`src/rtl/decode_queue_if.sv`:
```
// rtl/decode_queue_if.sv - fetch-side push and consumer-side pop handshake bundle for decode_queue
interface decode_queue_if #(
    parameter int INSTR_SIZE = 32,
    parameter int PC_SIZE    = 32,
    parameter int REG_IDX    = 5,
    parameter int DEPTH      = 4
);
    logic                         in_valid;
    logic                         in_ready;
    logic [INSTR_SIZE-1:0]        in_instr;
    logic [PC_SIZE-1:0]           in_pc;
    logic                         out_valid;
    logic                         out_ready;
    logic [PC_SIZE-1:0]           out_pc;
    logic [REG_IDX-1:0]           out_rs1;
    logic [REG_IDX-1:0]           out_rs2;
    logic [REG_IDX-1:0]           out_rd;
    logic [31:0]                  out_imm;
    logic [5:0]                   out_type;
    logic                         out_illegal;
    logic [PC_SIZE-1:0]           out_target;
    logic [$clog2(DEPTH+1)-1:0]   count;

    modport slave (
        input  in_valid, in_instr, in_pc, out_ready,
        output in_ready, out_valid, out_pc, out_rs1, out_rs2, out_rd,
               out_imm, out_type, out_illegal, out_target, count
    );

    modport master (
        output in_valid, in_instr, in_pc, out_ready,
        input  in_ready, out_valid, out_pc, out_rs1, out_rs2, out_rd,
               out_imm, out_type, out_illegal, out_target, count
    );
endinterface

```
`src/rtl/decode_queue.sv`:
```
// rtl/decode_queue.sv - RV32IM decode-on-entry FIFO between fetch and rename/issue
module decode_queue #(
    parameter int INSTR_SIZE = 32,
    parameter int PC_SIZE    = 32,
    parameter int REG_IDX    = 5,
    parameter int DEPTH      = 4
) (
    input  logic           clk,
    input  logic           rst_n,
    input  logic           flush,
    decode_queue_if.slave  q
);
    localparam int CW = $clog2(DEPTH + 1);
    localparam int PW = $clog2(DEPTH);
    localparam logic [CW-1:0] FULL = CW'(DEPTH);

    localparam logic [5:0] T_R = 6'b000001;
    localparam logic [5:0] T_I = 6'b000010;
    localparam logic [5:0] T_S = 6'b000100;
    localparam logic [5:0] T_B = 6'b001000;
    localparam logic [5:0] T_U = 6'b010000;
    localparam logic [5:0] T_J = 6'b100000;

    typedef struct packed {
        logic               ill;
        logic [5:0]         typ;
        logic [PC_SIZE-1:0] tgt;
        logic [31:0]        imm;
        logic [REG_IDX-1:0] rd;
        logic [REG_IDX-1:0] rs2;
        logic [REG_IDX-1:0] rs1;
        logic [PC_SIZE-1:0] pc;
    } entry_t;

    entry_t          mem_q [DEPTH];
    entry_t          mem_d [DEPTH];
    logic [PW-1:0]   wr_ptr_q, wr_ptr_d;
    logic [PW-1:0]   rd_ptr_q, rd_ptr_d;
    logic [CW-1:0]   count_q, count_d;
    entry_t          dec;
    entry_t          head;
    logic            push, pop;
    logic [31:0]     ins;
    logic            unused_funct3;

    assign ins           = q.in_instr[31:0];
    assign unused_funct3 = ^ins[14:12];

    always_comb begin
        dec     = '0;
        dec.pc  = q.in_pc;
        case (ins[6:0])
            7'b0110011: begin
                if (ins[31:25] == 7'h00 || ins[31:25] == 7'h20 || ins[31:25] == 7'h01) begin
                    dec.typ = T_R;
                    dec.rd  = REG_IDX'(ins[11:7]);
                    dec.rs1 = REG_IDX'(ins[19:15]);
                    dec.rs2 = REG_IDX'(ins[24:20]);
                end else begin
                    dec.ill = 1'b1;
                end
            end
            7'b0010011, 7'b0000011, 7'b1100111: begin
                dec.typ = T_I;
                dec.rd  = REG_IDX'(ins[11:7]);
                dec.rs1 = REG_IDX'(ins[19:15]);
                dec.imm = {{20{ins[31]}}, ins[31:20]};
            end
            7'b0100011: begin
                dec.typ = T_S;
                dec.rs1 = REG_IDX'(ins[19:15]);
                dec.rs2 = REG_IDX'(ins[24:20]);
                dec.imm = {{20{ins[31]}}, ins[31:25], ins[11:7]};
            end
            7'b1100011: begin
                dec.typ = T_B;
                dec.rs1 = REG_IDX'(ins[19:15]);
                dec.rs2 = REG_IDX'(ins[24:20]);
                dec.imm = {{19{ins[31]}}, ins[31], ins[7], ins[30:25], ins[11:8], 1'b0};
            end
            7'b1101111: begin
                dec.typ = T_J;
                dec.rd  = REG_IDX'(ins[11:7]);
                dec.imm = {{11{ins[31]}}, ins[31], ins[19:12], ins[20], ins[30:21], 1'b0};
            end
            7'b0010111, 7'b0110111: begin
                dec.typ = T_U;
                dec.rd  = REG_IDX'(ins[11:7]);
                dec.imm = {ins[31:12], 12'b0};
            end
            default: dec.ill = 1'b1;
        endcase
        // Only control-transfer types carry a PC-relative target.
        if (dec.typ == T_B || dec.typ == T_J) begin
            dec.tgt = q.in_pc + dec.imm[PC_SIZE-1:0];
        end
    end

    assign q.in_ready  = (count_q != FULL);
    assign q.out_valid = (count_q != '0);
    assign push        = q.in_valid & q.in_ready & ~flush;
    assign pop         = q.out_valid & q.out_ready & ~flush;

    always_comb begin
        mem_d    = mem_q;
        wr_ptr_d = wr_ptr_q;
        rd_ptr_d = rd_ptr_q;
        count_d  = count_q;
        if (flush) begin
            wr_ptr_d = '0;
            rd_ptr_d = '0;
            count_d  = '0;
        end else begin
            if (push) begin
                mem_d[wr_ptr_q] = dec;
                wr_ptr_d        = wr_ptr_q + PW'(1);
            end
            if (pop) begin
                rd_ptr_d = rd_ptr_q + PW'(1);
            end
            case ({push, pop})
                2'b10:   count_d = count_q + CW'(1);
                2'b01:   count_d = count_q - CW'(1);
                default: count_d = count_q;
            endcase
        end
    end

    always_ff @(posedge clk or negedge rst_n) begin
        if (!rst_n) begin
            wr_ptr_q <= '0;
            rd_ptr_q <= '0;
            count_q  <= '0;
            for (int i = 0; i < DEPTH; i++) begin
                mem_q[i] <= '0;
            end
        end else begin
            wr_ptr_q <= wr_ptr_d;
            rd_ptr_q <= rd_ptr_d;
            count_q  <= count_d;
            mem_q    <= mem_d;
        end
    end

    // Masked so the consumer never sees stale data while the queue is empty.
    assign head          = q.out_valid ? mem_q[rd_ptr_q] : '0;
    assign q.out_pc      = head.pc;
    assign q.out_rs1     = head.rs1;
    assign q.out_rs2     = head.rs2;
    assign q.out_rd      = head.rd;
    assign q.out_imm     = head.imm;
    assign q.out_type    = head.typ;
    assign q.out_illegal = head.ill;
    assign q.out_target  = head.tgt;
    assign q.count       = count_q;
endmodule
```
`src/flat_wrapper.sv`:
```
// flat-port wrapper written by rule: the top's interface ports become plain ports
module decode_queue_flat 
#(
    parameter int INSTR_SIZE = 32,
    parameter int PC_SIZE    = 32,
    parameter int REG_IDX    = 5,
    parameter int DEPTH      = 4
)
  (clk, rst_n, flush, q_in_valid, q_in_instr, q_in_pc, q_out_ready, q_in_ready, q_out_valid, q_out_pc, q_out_rs1, q_out_rs2, q_out_rd, q_out_imm, q_out_type, q_out_illegal, q_out_target, q_count);
  decode_queue_if #(.INSTR_SIZE(INSTR_SIZE), .PC_SIZE(PC_SIZE), .REG_IDX(REG_IDX), .DEPTH(DEPTH)) q_i ();
  input  logic clk;
  input  logic rst_n;
  input  logic flush;
  input wire logic [$bits(q_i.in_valid)-1:0] q_in_valid;
  input wire logic [$bits(q_i.in_instr)-1:0] q_in_instr;
  input wire logic [$bits(q_i.in_pc)-1:0] q_in_pc;
  input wire logic [$bits(q_i.out_ready)-1:0] q_out_ready;
  output wire logic [$bits(q_i.in_ready)-1:0] q_in_ready;
  output wire logic [$bits(q_i.out_valid)-1:0] q_out_valid;
  output wire logic [$bits(q_i.out_pc)-1:0] q_out_pc;
  output wire logic [$bits(q_i.out_rs1)-1:0] q_out_rs1;
  output wire logic [$bits(q_i.out_rs2)-1:0] q_out_rs2;
  output wire logic [$bits(q_i.out_rd)-1:0] q_out_rd;
  output wire logic [$bits(q_i.out_imm)-1:0] q_out_imm;
  output wire logic [$bits(q_i.out_type)-1:0] q_out_type;
  output wire logic [$bits(q_i.out_illegal)-1:0] q_out_illegal;
  output wire logic [$bits(q_i.out_target)-1:0] q_out_target;
  output wire logic [$bits(q_i.count)-1:0] q_count;
  assign q_i.in_valid = q_in_valid;
  assign q_i.in_instr = q_in_instr;
  assign q_i.in_pc = q_in_pc;
  assign q_i.out_ready = q_out_ready;
  assign q_in_ready = q_i.in_ready;
  assign q_out_valid = q_i.out_valid;
  assign q_out_pc = q_i.out_pc;
  assign q_out_rs1 = q_i.out_rs1;
  assign q_out_rs2 = q_i.out_rs2;
  assign q_out_rd = q_i.out_rd;
  assign q_out_imm = q_i.out_imm;
  assign q_out_type = q_i.out_type;
  assign q_out_illegal = q_i.out_illegal;
  assign q_out_target = q_i.out_target;
  assign q_count = q_i.count;
  decode_queue #(.INSTR_SIZE(INSTR_SIZE), .PC_SIZE(PC_SIZE), .REG_IDX(REG_IDX), .DEPTH(DEPTH)) u_core (.clk(clk), .rst_n(rst_n), .flush(flush), .q(q_i));
endmodule
```
`config.mk`:
```
export PLATFORM = ihp-sg13g2
export DESIGN_NAME = decode_queue_flat
export DESIGN_NICKNAME = d
export VERILOG_FILES = /design/src/rtl/decode_queue_if.sv /design/src/rtl/decode_queue.sv /design/src/flat_wrapper.sv
export SDC_FILE = /design/constraint.sdc
export NUM_CORES = 1
export LEC_CHECK = 0
export ABC_CLOCK_PERIOD_IN_PS = 3450
export BUFFER_PORTS_ARGS = -buffer_cell sg13g2_buf_2
export CAP_MARGIN = 20
export CORE_MARGIN = 22
export CORE_UTILIZATION = 55
export CTS_BUF_LIST = sg13g2_buf_8
export DETAILED_ROUTE_END_ITERATION = 8
export HOLD_SLACK_MARGIN = 0.12
export PLACE_DENSITY = 0.76
export SYNTH_ARGS = -nofsm -noshare
export SYNTH_HDL_FRONTEND = slang
export SYNTH_SLANG_ARGS = --single-unit
```
`constraint.sdc`:
```
create_clock -name clk -period 3.45 [get_ports clk]
set_input_delay 0.69 -clock clk [delete_from_list [all_inputs] [get_ports clk]]
set_output_delay 0.69 -clock clk [all_outputs]
set_load 0.02 [all_outputs]
```
**Word level (Yosys, flattened, before mapping)**

Cells that the tools add are included.

- Input bits: 69
- Word-level logic and storage cells: 105
- Output and inout bits: 123
- Flip-flop bits (word level): 479

- Bitwise logic cells: 7
- Add/sub/neg operators: 5
- Muxes and demuxes: 23
- Reductions and logical operators: 16
- Equality and inequality tests: 16
- $lt $le $gt $ge: 3

Operators with widths:

| operator | count |
|---|---|
| 472-bit bitwise mux | 1 |
| 118-bit 2-to-1 mux | 4 |
| 118-bit binary-select mux with 2-bit select | 1 |
| 118-bit demux with 2-bit select | 1 |
| 32-bit one-hot mux with 5 select lines | 1 |
| 6-bit one-hot mux with 6 select lines | 1 |
| 32-bit adder | 1 |
| 32-bit 2-to-1 mux | 1 |
| 5-bit one-hot mux with 2 select lines | 3 |
| 7-bit by 6-bit equality test with 1-bit output (second input constant) | 4 |
| 7-bit equality test (second input constant) | 3 |
| 15-bit 2-to-1 mux | 1 |
| 7-bit by 5-bit equality test with 1-bit output (second input constant) | 2 |
| 2-bit 2-to-1 mux | 4 |
| 8-bit OR reduction | 1 |
| 7-bit by 1-bit equality test with 1-bit output (second input constant) | 1 |
| 7-bit by 2-bit equality test with 1-bit output (second input constant) | 1 |
| 7-bit logical NOT | 1 |
| 6-bit by 4-bit equality test with 1-bit output (second input constant) | 1 |
| 6-bit equality test (second input constant) | 1 |
| 3-bit greater-or-equal comparator (second input constant) | 2 |
| 2-bit NOT with 3-bit output | 2 |
| 3-bit one-hot mux with 2 select lines | 1 |
| 3-bit nonzero test | 2 |
| other kinds (20) | 29 |

**Depth between registers and ports, before layout**

Gate-level depths: netlist (run 1).

- Depth after elaboration: 9
- Mapped depth: 24

**Least setup slack after synthesis (run 1)**

Ideal clock, no wire load.

- Path type: input -> register
- Start: input q_in_instr[6]
- End: register u_core.mem_q[109] (netlist bit)
- Buffers on the path: 10
- Arrival: 3.043 ns
- Data required time: 3.325 ns
- Stages on the path: 24
- Slack: 0.282 ns
- Cells stage by stage: buf_8 -> and2_1 -> buf_4 -> and2_1 -> buf_8 -> a221oi_1 -> buf_4 -> a22oi_1 -> buf_4 -> a221oi_1 -> buf_4 -> a21oi_2 -> or4_1 -> buf_4 -> and4_1 -> buf_8 -> nor3_2 -> nor4_2 -> or3_1 -> buf_8 -> a21o_1 -> buf_4 -> nand3_1 -> nand3_1

- Cells in the longest elaborated chain, start to end: 7
- Elaborated cells between the ends (all ways): 19

Ends and longest elaborated chain:

| item | RTL line | text |
|---|---|---|
| start, declared | flat_wrapper.sv:15 | `input wire logic [$bits(q_i.in_instr)-1:0] q_in_instr;` |
| parallel branches: the longest is 5 deep, another holds 32-bit adder | -- |  |
| 32-bit 2-to-1 mux * | decode_queue.sv:94 | `if (dec.typ == T_B \|\| dec.typ == T_J) begin` |
| 472-bit bitwise mux * | decode_queue.sv:115 | `mem_d[wr_ptr_q] = dec;` |
| end signal, assigned | decode_queue.sv:141 | `mem_q <= mem_d;` |
| end, declared | decode_queue.sv:35 | `entry_t mem_q [DEPTH];` |

Mark *: on every way between the ends.
A chain may end at the register's enable or synchronous reset.

**Worst setup path in the final report (run 1)**

- Start: input q_in_instr[3]
- End: register u_core.mem_q[226] (netlist bit)

The elaborated chain is that of the path after synthesis.

==> impl_results.md, run 1 <==
- Crit-path max cell delay: ~230 ps
- Ports: ~190
- CTS root buffer: buf_8
- FF-to-FF path depth: 11
- Synthesized area: around 45000 µm²
- CP delay by family, top: simple AND/OR/NAND/NOR gates
- Global-route wire length before repair: around 150 mm
- Headroom to the max-slew limit: 0.7689
- Reg power frac: 0.614
- Switching Share: 0.1895
- Failing checks: fanout limit
- Final setup fails: 0
- Max Clock Freq: around 310 MHz
- Worst min path class: flip-flop to flip-flop
- Post-route DRC violation count: 0
- Multi-input logic area: roughly 19000 µm²
- Cell Pwr Density: about 280 nW/µm²
- GRT Resource Usage Total: 0.1151
- Bufs and invs on worst path: 3
- Top cell type by total area after synthesis: dfrbpq_1
- RSZ-0062 raised after global routing: no
- Req. time, crit path: ~3700 ps
- Total global routing overflow: 0
- Pre-Repair DR Iteration Count: 5
- Critical Path End Type: flip-flop
- IO Port Bufs: 191
- Synth Flop Type: dfrbpq_1
- Reg2Reg Setup Slack: 1280 ps
- Clock share of power: 0.229
- Slew Viols, Final: 0
- Sequential cell area: about 23000 µm²
- Critical Path Start Type: input pin
- Syn Nets: about 2500
- Status: complete, but fails checks
- Routability cong.: around 0.53
- CP cell instances: buf_2, nand3b_1, nor4_2, buf_2, nand3b_1, buf_1, a22oi_1, xnor2_1, or2_1, o21ai_1, and4_1, nor3_2, nor4_2, or3_2, xnor2_1, nand2_2, o21ai_1
- Peak supply drop: approximately 11 mV
- CTS Buf Count: 77
- Crit path depth: 17
- N_taps: 0
- Chip Height: ~330 µm
- Worst-path fanout max: 7
- Worst Skew: 12.33 ps
- Share of layout cells above drive strength 1: 0.1090
- Metal4 wire length: 5.034 mm
- Cell row count: 75
- Detailed router's first-iteration violation count: ~1400
- Leak pwr: 2292 nW
- Synth area leaders: dfrbpq_1 52%, mux4_1 10%, o21ai_1 9.3%
- WL/cell: 34.91 µm
- Placed cell area: between 40000 and 50000 µm²
- Final worst-path cycle share: 0.9348
- Core box area: a little over 80000 µm²
- Nets: roughly 2900
- Syn-to-layout area delta: 8.921%
- Worst R2R End: u_core.mem_q[236]
- Hold Path Cell Cnt: 2
- Synthesis warning total: 1
- Slowest-stage cell, CP: a22oi_1
- Detail Route Antenna Nets: 0
- Final Util: 0.6034
- Comb pwr share: 0.158
- DRT Metal2 WL: 50.40 mm
- Top layer in use: Metal5
- Setup CP Type: input pin to flip-flop
- Post-route cell area: 48690 µm²
- Via Count: 19830
- Post-Syn Instances: roughly 2400
- Max clock buf depth: 3
- Clock-pin slew on the worst setup and hold paths: approximately 30 ps
- Vias in the first global route: roughly 20000
- Max-fanout violation count: 1
- Routed wl Metal3: between 40 and 50 mm
- R2r startpoint: u_core.q.count[0]
- Non-filler instance count after layout: approximately 2800
- Hpwl dp: around 77 mm
- Die X-Extent: 329.1 µm
- Final Hold Fails: 0
- Syn Area/Cell: roughly 18 µm²
- Synth top area share: 0.5249
- CTS H-tree depth: 4
- Worst-Margin Slew: 579.4 ps
- CTS tree: built
- Synthesized flop and latch total: about 480
- Initial antenna violation count: 0
- Share of the yosys chip area belonging to registers: 0.5249
- Clock latency at the later pin of the worst-skew pair: 350 ps
- Die area: roughly 110000 µm²
- Synth cell types: 38
- Hold Crit Start: u_core.mem_q[120]
- Initial Util: 0.5540
- Internal power: approximately 11 mW
- Total setup buffers inserted after CTS: 0
- Arrival @ worst endpoint: ~3400 ps
- Clock sink total: between 400 and 500
- Vias per cell: ~7.1
- P_sw: 2.601 mW
- Fin crit period: 3225 ps
- Maxcap violations: 0
- Filler instances: 4011
- Endpoint, Worst Hold: u_core.mem_q[120]
- N_diodes: 0
- Drt total wl: approximately 97 mm
- Post-placement cell count: between 2000 and 3000
- Pin count of the biggest net entering global routing: 17
through the flow:
| step | setup TNS [ps] | total power [mW] | hold slack, ps | setup slack, ps |
|---|---|---|---|---|
| floorplan | 0 | 10.03 | 262.1 | 281.7 |
| global placement | -18.93 | 10.59 | 270.4 | -10.15 |
| detailed placement | -761.6 | 10.65 | 275.5 | -120.0 |
| CTS | 0 | 13.71 | 284.4 | 251.0 |
| global route | 0 | 14.07 | 295.0 | 36.52 |
| finish | 0 | 13.73 | 282.2 | 225.1 |
sequential cells by signal (all words and copies together) (netlist names):
signal           flops
u_core.q.count       3
u_core.wr_ptr_q      2
u_core.mem_q       472
u_core.rd_ptr_q      2
layer usage:
layer	up-vias	track usage
Metal3	746	0.1767
Metal2	9495	0.2918
Metal4	11	0.003602
Metal1	9574	-
Metal5	-	0.0006333
worst max-delay path by stage:
stage | from | endpoint
after detailed placement | q_in_instr[3] | u_core.mem_q[226]
after CTS | q_in_instr[3] | u_core.mem_q[226]
after global placement | q_in_instr[3] | u_core.mem_q[108]
after global routing | q_in_instr[3] | u_core.mem_q[108]
after floorplan | q_in_instr[6] | u_core.mem_q[109]
final | q_in_instr[3] | u_core.mem_q[226]
Yosys cell counts (all sizes together) (10+ instances only):
| cell type | instances |
|---|---|
| a22oi | 10 |
| or2 | 12 |
| a21o | 19 |
| xnor2 | 38 |
| o21ai | 456 |
| nand3 | 35 |
| inv | 38 |
| and2 | 15 |
| dfrbpq | 479 |
| mux2 | 62 |
| buf | 283 |
| mux4 | 118 |
| nand2 | 491 |
| nor3 | 20 |
| or3 | 16 |
| and3 | 14 |
| a21oi | 42 |
| nor2 | 50 |
| nor2b | 126 |
| nand2b | 25 |
| nor4 | 22 |
| xor2 | 13 |
| a221oi | 23 |
worst reg2reg max path, delay by kind of cell (launching register included):
family	cells	stage delay (ps)
compound gates	1	40
buf+inv	4	720
flops	1	250
simple gates	6	1040
power by group through the flow:
stage | Clock (mW) | Combinational (mW) | Sequential, mW
floorplan | 0 | 1.61 | 8.42
finish | 3.14 | 2.17 | 8.42
global placement | 0 | 2.12 | 8.47
detailed placement | 0 | 2.16 | 8.50
global route | 3.31 | 2.31 | 8.45
CTS | 3.12 | 2.17 | 8.42
cell type report:
cell class	instances	share of cell area
Clock buffer	81	0.03924
Clock inverter	1	0.0001118
Inverter	38	0.004285
Multi-Input combinational cell	1627	0.3822
Sequential cell	479	0.4819
Timing Repair Buffer	563	0.09226
logic make-up after synthesis:
family | count (synthesis) | synth area share
muxes | 180 | 0.1257
AOI/OAI and AO/OA | 550 | 0.1168
DFF | 479 | 0.5249
and+or+nand+nor | 846 | 0.1571
xor gates and xnor gates | 51 | 0.01656
buffers and inverters | 321 | 0.05885
placed cells by master, fill, tap and decap left out, drive strengths merged, types with 14 or more instances in the layout:
| cell | count |
|---|---|
| buf | 644 |
| and3 | 14 |
| inv | 39 |
| a221oi | 23 |
| nor2 | 50 |
| mux4 | 118 |
| or3 | 16 |
| a21oi | 42 |
| xnor2 | 38 |
| nor2b | 126 |
| a21o | 19 |
| nand2 | 491 |
| nand3 | 35 |
| o21ai | 456 |
| dfrbpq | 479 |
| and2 | 15 |
| nor3 | 20 |
| nand2b | 25 |
| mux2 | 62 |
| nor4 | 22 |
repair_timing:
action | 4_1_cts | 5_1_grt
gates resized for setup | 0 | 1
setup endpoints to repair | 0 | 4
hold buffers | 0 | 0
hold endpoints to repair | 0 | 0
Note: power is estimated with default switching activity, not from simulation.
==> inputs of run 2 (changes only) <==
MAX_ROUTING_LAYER = Metal4   (was default)
==> run 2 against run 1 <==
Compared with the run above:
- the flow still finishes with violations (fanout limit)
- clock-buffer cell count did not move
- clock power barely moved
- cell area did not move
- worst hold slack barely moved
- critical path type unchanged
- largest cell class unchanged
==> impl_results.md, run 2 (synthesized netlist as in run 1, its figures left out) <==
- Status: complete, but fails checks
- Failing checks: fanout limit
- Clock-pin slew on the worst setup and hold paths: 30 ps
- Ports: 192
- Arrival @ worst endpoint: 3450 ps
- Req. time, crit path: 3670 ps
- Max clock buf depth: 3
- Biggest register: u_core.mem_q
- Nets: between 2000 and 3000
- Setup CP Type: input pin to flip-flop
- N_taps: 0
- CTS tree: built
- Pin count of the biggest net entering global routing: 17
- Detailed router's first-iteration violation count: roughly 1300
- Post-route cell area: between 40000 and 50000 µm²
- Worst-path fanout max: 7
- Share of layout cells above drive strength 1: 0.1090
- Cell Pwr Density: 281.8 nW/µm²
- Comb pwr share: 0.158
- Vias per cell: 7.128
- Switching Share: 0.1892
- Headroom to the max-slew limit: 0.7799
- GRT Resource Usage Total: 0.1593
- Worst-Margin Slew: 551.9 ps
- Leak pwr: between 2000 and 2500 nW
- Non-filler instance count after layout: 2789
- Critical Path Start Type: input pin
- Internal power: 11.12 mW
- Max Clock Freq: about 310 MHz
- Die X-Extent: between 300 and 400 µm
- Post-CTS Hold Buffers: 0
- Final worst-path cycle share: 0.9361
- Pre-Repair DR Iteration Count: 5
- Syn-to-layout area delta: 8.921%
- Reg power frac: 0.614
- Chip Height: 329.1 µm
- Final Hold Fails: 0
- Initial antenna violation count: 0
- Clock latency at the later pin of the worst-skew pair: around 360 ps
- CTS H-tree depth: 4
- Post-placement cell count: 2707
- Final Util: 0.6034
- Max FFs per register: about 470
- Core box area: around 81000 µm²
- Worst Skew: 13.47 ps
- Cell row count: 75
- CTS root buffer: buf_8
- Setup slack after layout: 220.3 ps
- Routability cong.: 0.6537
- Hpwl dp: roughly 77 mm
- Die area: around 110000 µm²
- Hold WS: between 200 and 300 ps
- Post-route DRC violation count: 0
- WL/cell: around 35 µm
- CTS Buf Count: just under 80
- Maxcap violations: 0
- IO Port Bufs: 191
- Placed cell area: around 47000 µm²
- Fin crit period: between 3000 and 4000 ps
- Most common cell after layout, fill and taps aside: nand2_1
- Detail Route Antenna Nets: 0
- Clock share of power: 0.229
- Most frequent cells in the layout: 489 x nand2_1, 479 x dfrbpq_1, 456 x o21ai_1
- Clock sink total: between 400 and 500
- Final setup fails: 0
- Max-fanout violation count: 1
- Initial Util: 0.5540
- Slew Viols, Final: 0
- Pre-CTS setup slack: -120.0 ps
- N_diodes: 0
- Vias in the first global route: 19580
- Critical Path End Type: flip-flop
- P_sw: roughly 2.6 mW
- Worst min path class: flip-flop to flip-flop
- Drt total wl: a little under 100 mm
- RSZ-0062 raised after global routing: no
- Global-route wire length before repair: approximately 150 mm
- Peak supply drop: about 11 mV
- Total global routing overflow: 0
- Via Count: 19880
-- run 2: cell counts in the layout (fill, tap and decap cells not counted) --
Identical to the previous run, type by type.
-- run 2: metal layers --
metal   global-route usage  up-vias  wire, µm
Metal5                   -        -         0
Metal4            0.004354        0      5691
Metal3              0.1768      796     41740
Metal2              0.2919     9515     49890
Metal1                   -     9568         -
-- run 2: layout make-up --
class / instances / area [µm²]
sequential: 479 / 23470
clock inverter: 1 / 5.443
inverter: 38 / 208.7
timing repair buffer: 563 / 4492
multi-input combinational: 1627 / 18610
clock buffer: 81 / 1911
fill: 4011 / 32000
-- run 2: worst paths after layout --
path                                         from           endpoint  slack (ps)  cells past startpoint
max in group asynchronous                   rst_n  u_core.mem_q[324]        1770                      6
worst max register to register  u_core.q.count[0]  u_core.mem_q[236]        1300                     11
worst min-delay path            u_core.mem_q[318]  u_core.mem_q[318]         280                      2
min in group asynchronous                   rst_n  u_core.mem_q[277]         620                      1
worst min register to register  u_core.mem_q[318]  u_core.mem_q[318]         280                      2
worst max-delay path                q_in_instr[3]  u_core.mem_q[226]         220                     17
-- run 2: power by group through the flow --
stage / Sequential [mW] / Clock [mW] / Combinational (mW)
after floorplan: 8.42 / 0 / 1.61
after global placement: 8.47 / 0 / 2.12
after detailed placement: 8.50 / 0 / 2.16
after CTS: 8.42 / 3.12 / 2.17
after global routing: 8.45 / 3.31 / 2.31
final: 8.42 / 3.14 / 2.16
-- run 2: per-stage QoR --
step	setup TNS, ps	power, mW
5_1_grt	0	14.07
2_1_floorplan	0	10.03
4_1_cts	0	13.71
3_5_place_dp	-761.6	10.65
3_3_place_gp	-18.93	10.59
6_report	0	13.72
-- run 2: timing repair --
action,CTS,global route
setup buffers,0,0
resized for setup,0,1
endpoints found under the setup margin,0,4
-- run 2: critical path, stage by stage --
cell and delay, ps:
buf_2 80, nand3b_1 200, nor4_2 220, buf_2 190, nand3b_1 140, buf_1 180, a22oi_1 230, xnor2_1 180
or2_1 130, o21ai_1 120, and4_1 220, nor3_2 100, nor4_2 200, or3_2 210, xnor2_1 120, nand2_2 120
o21ai_1 110
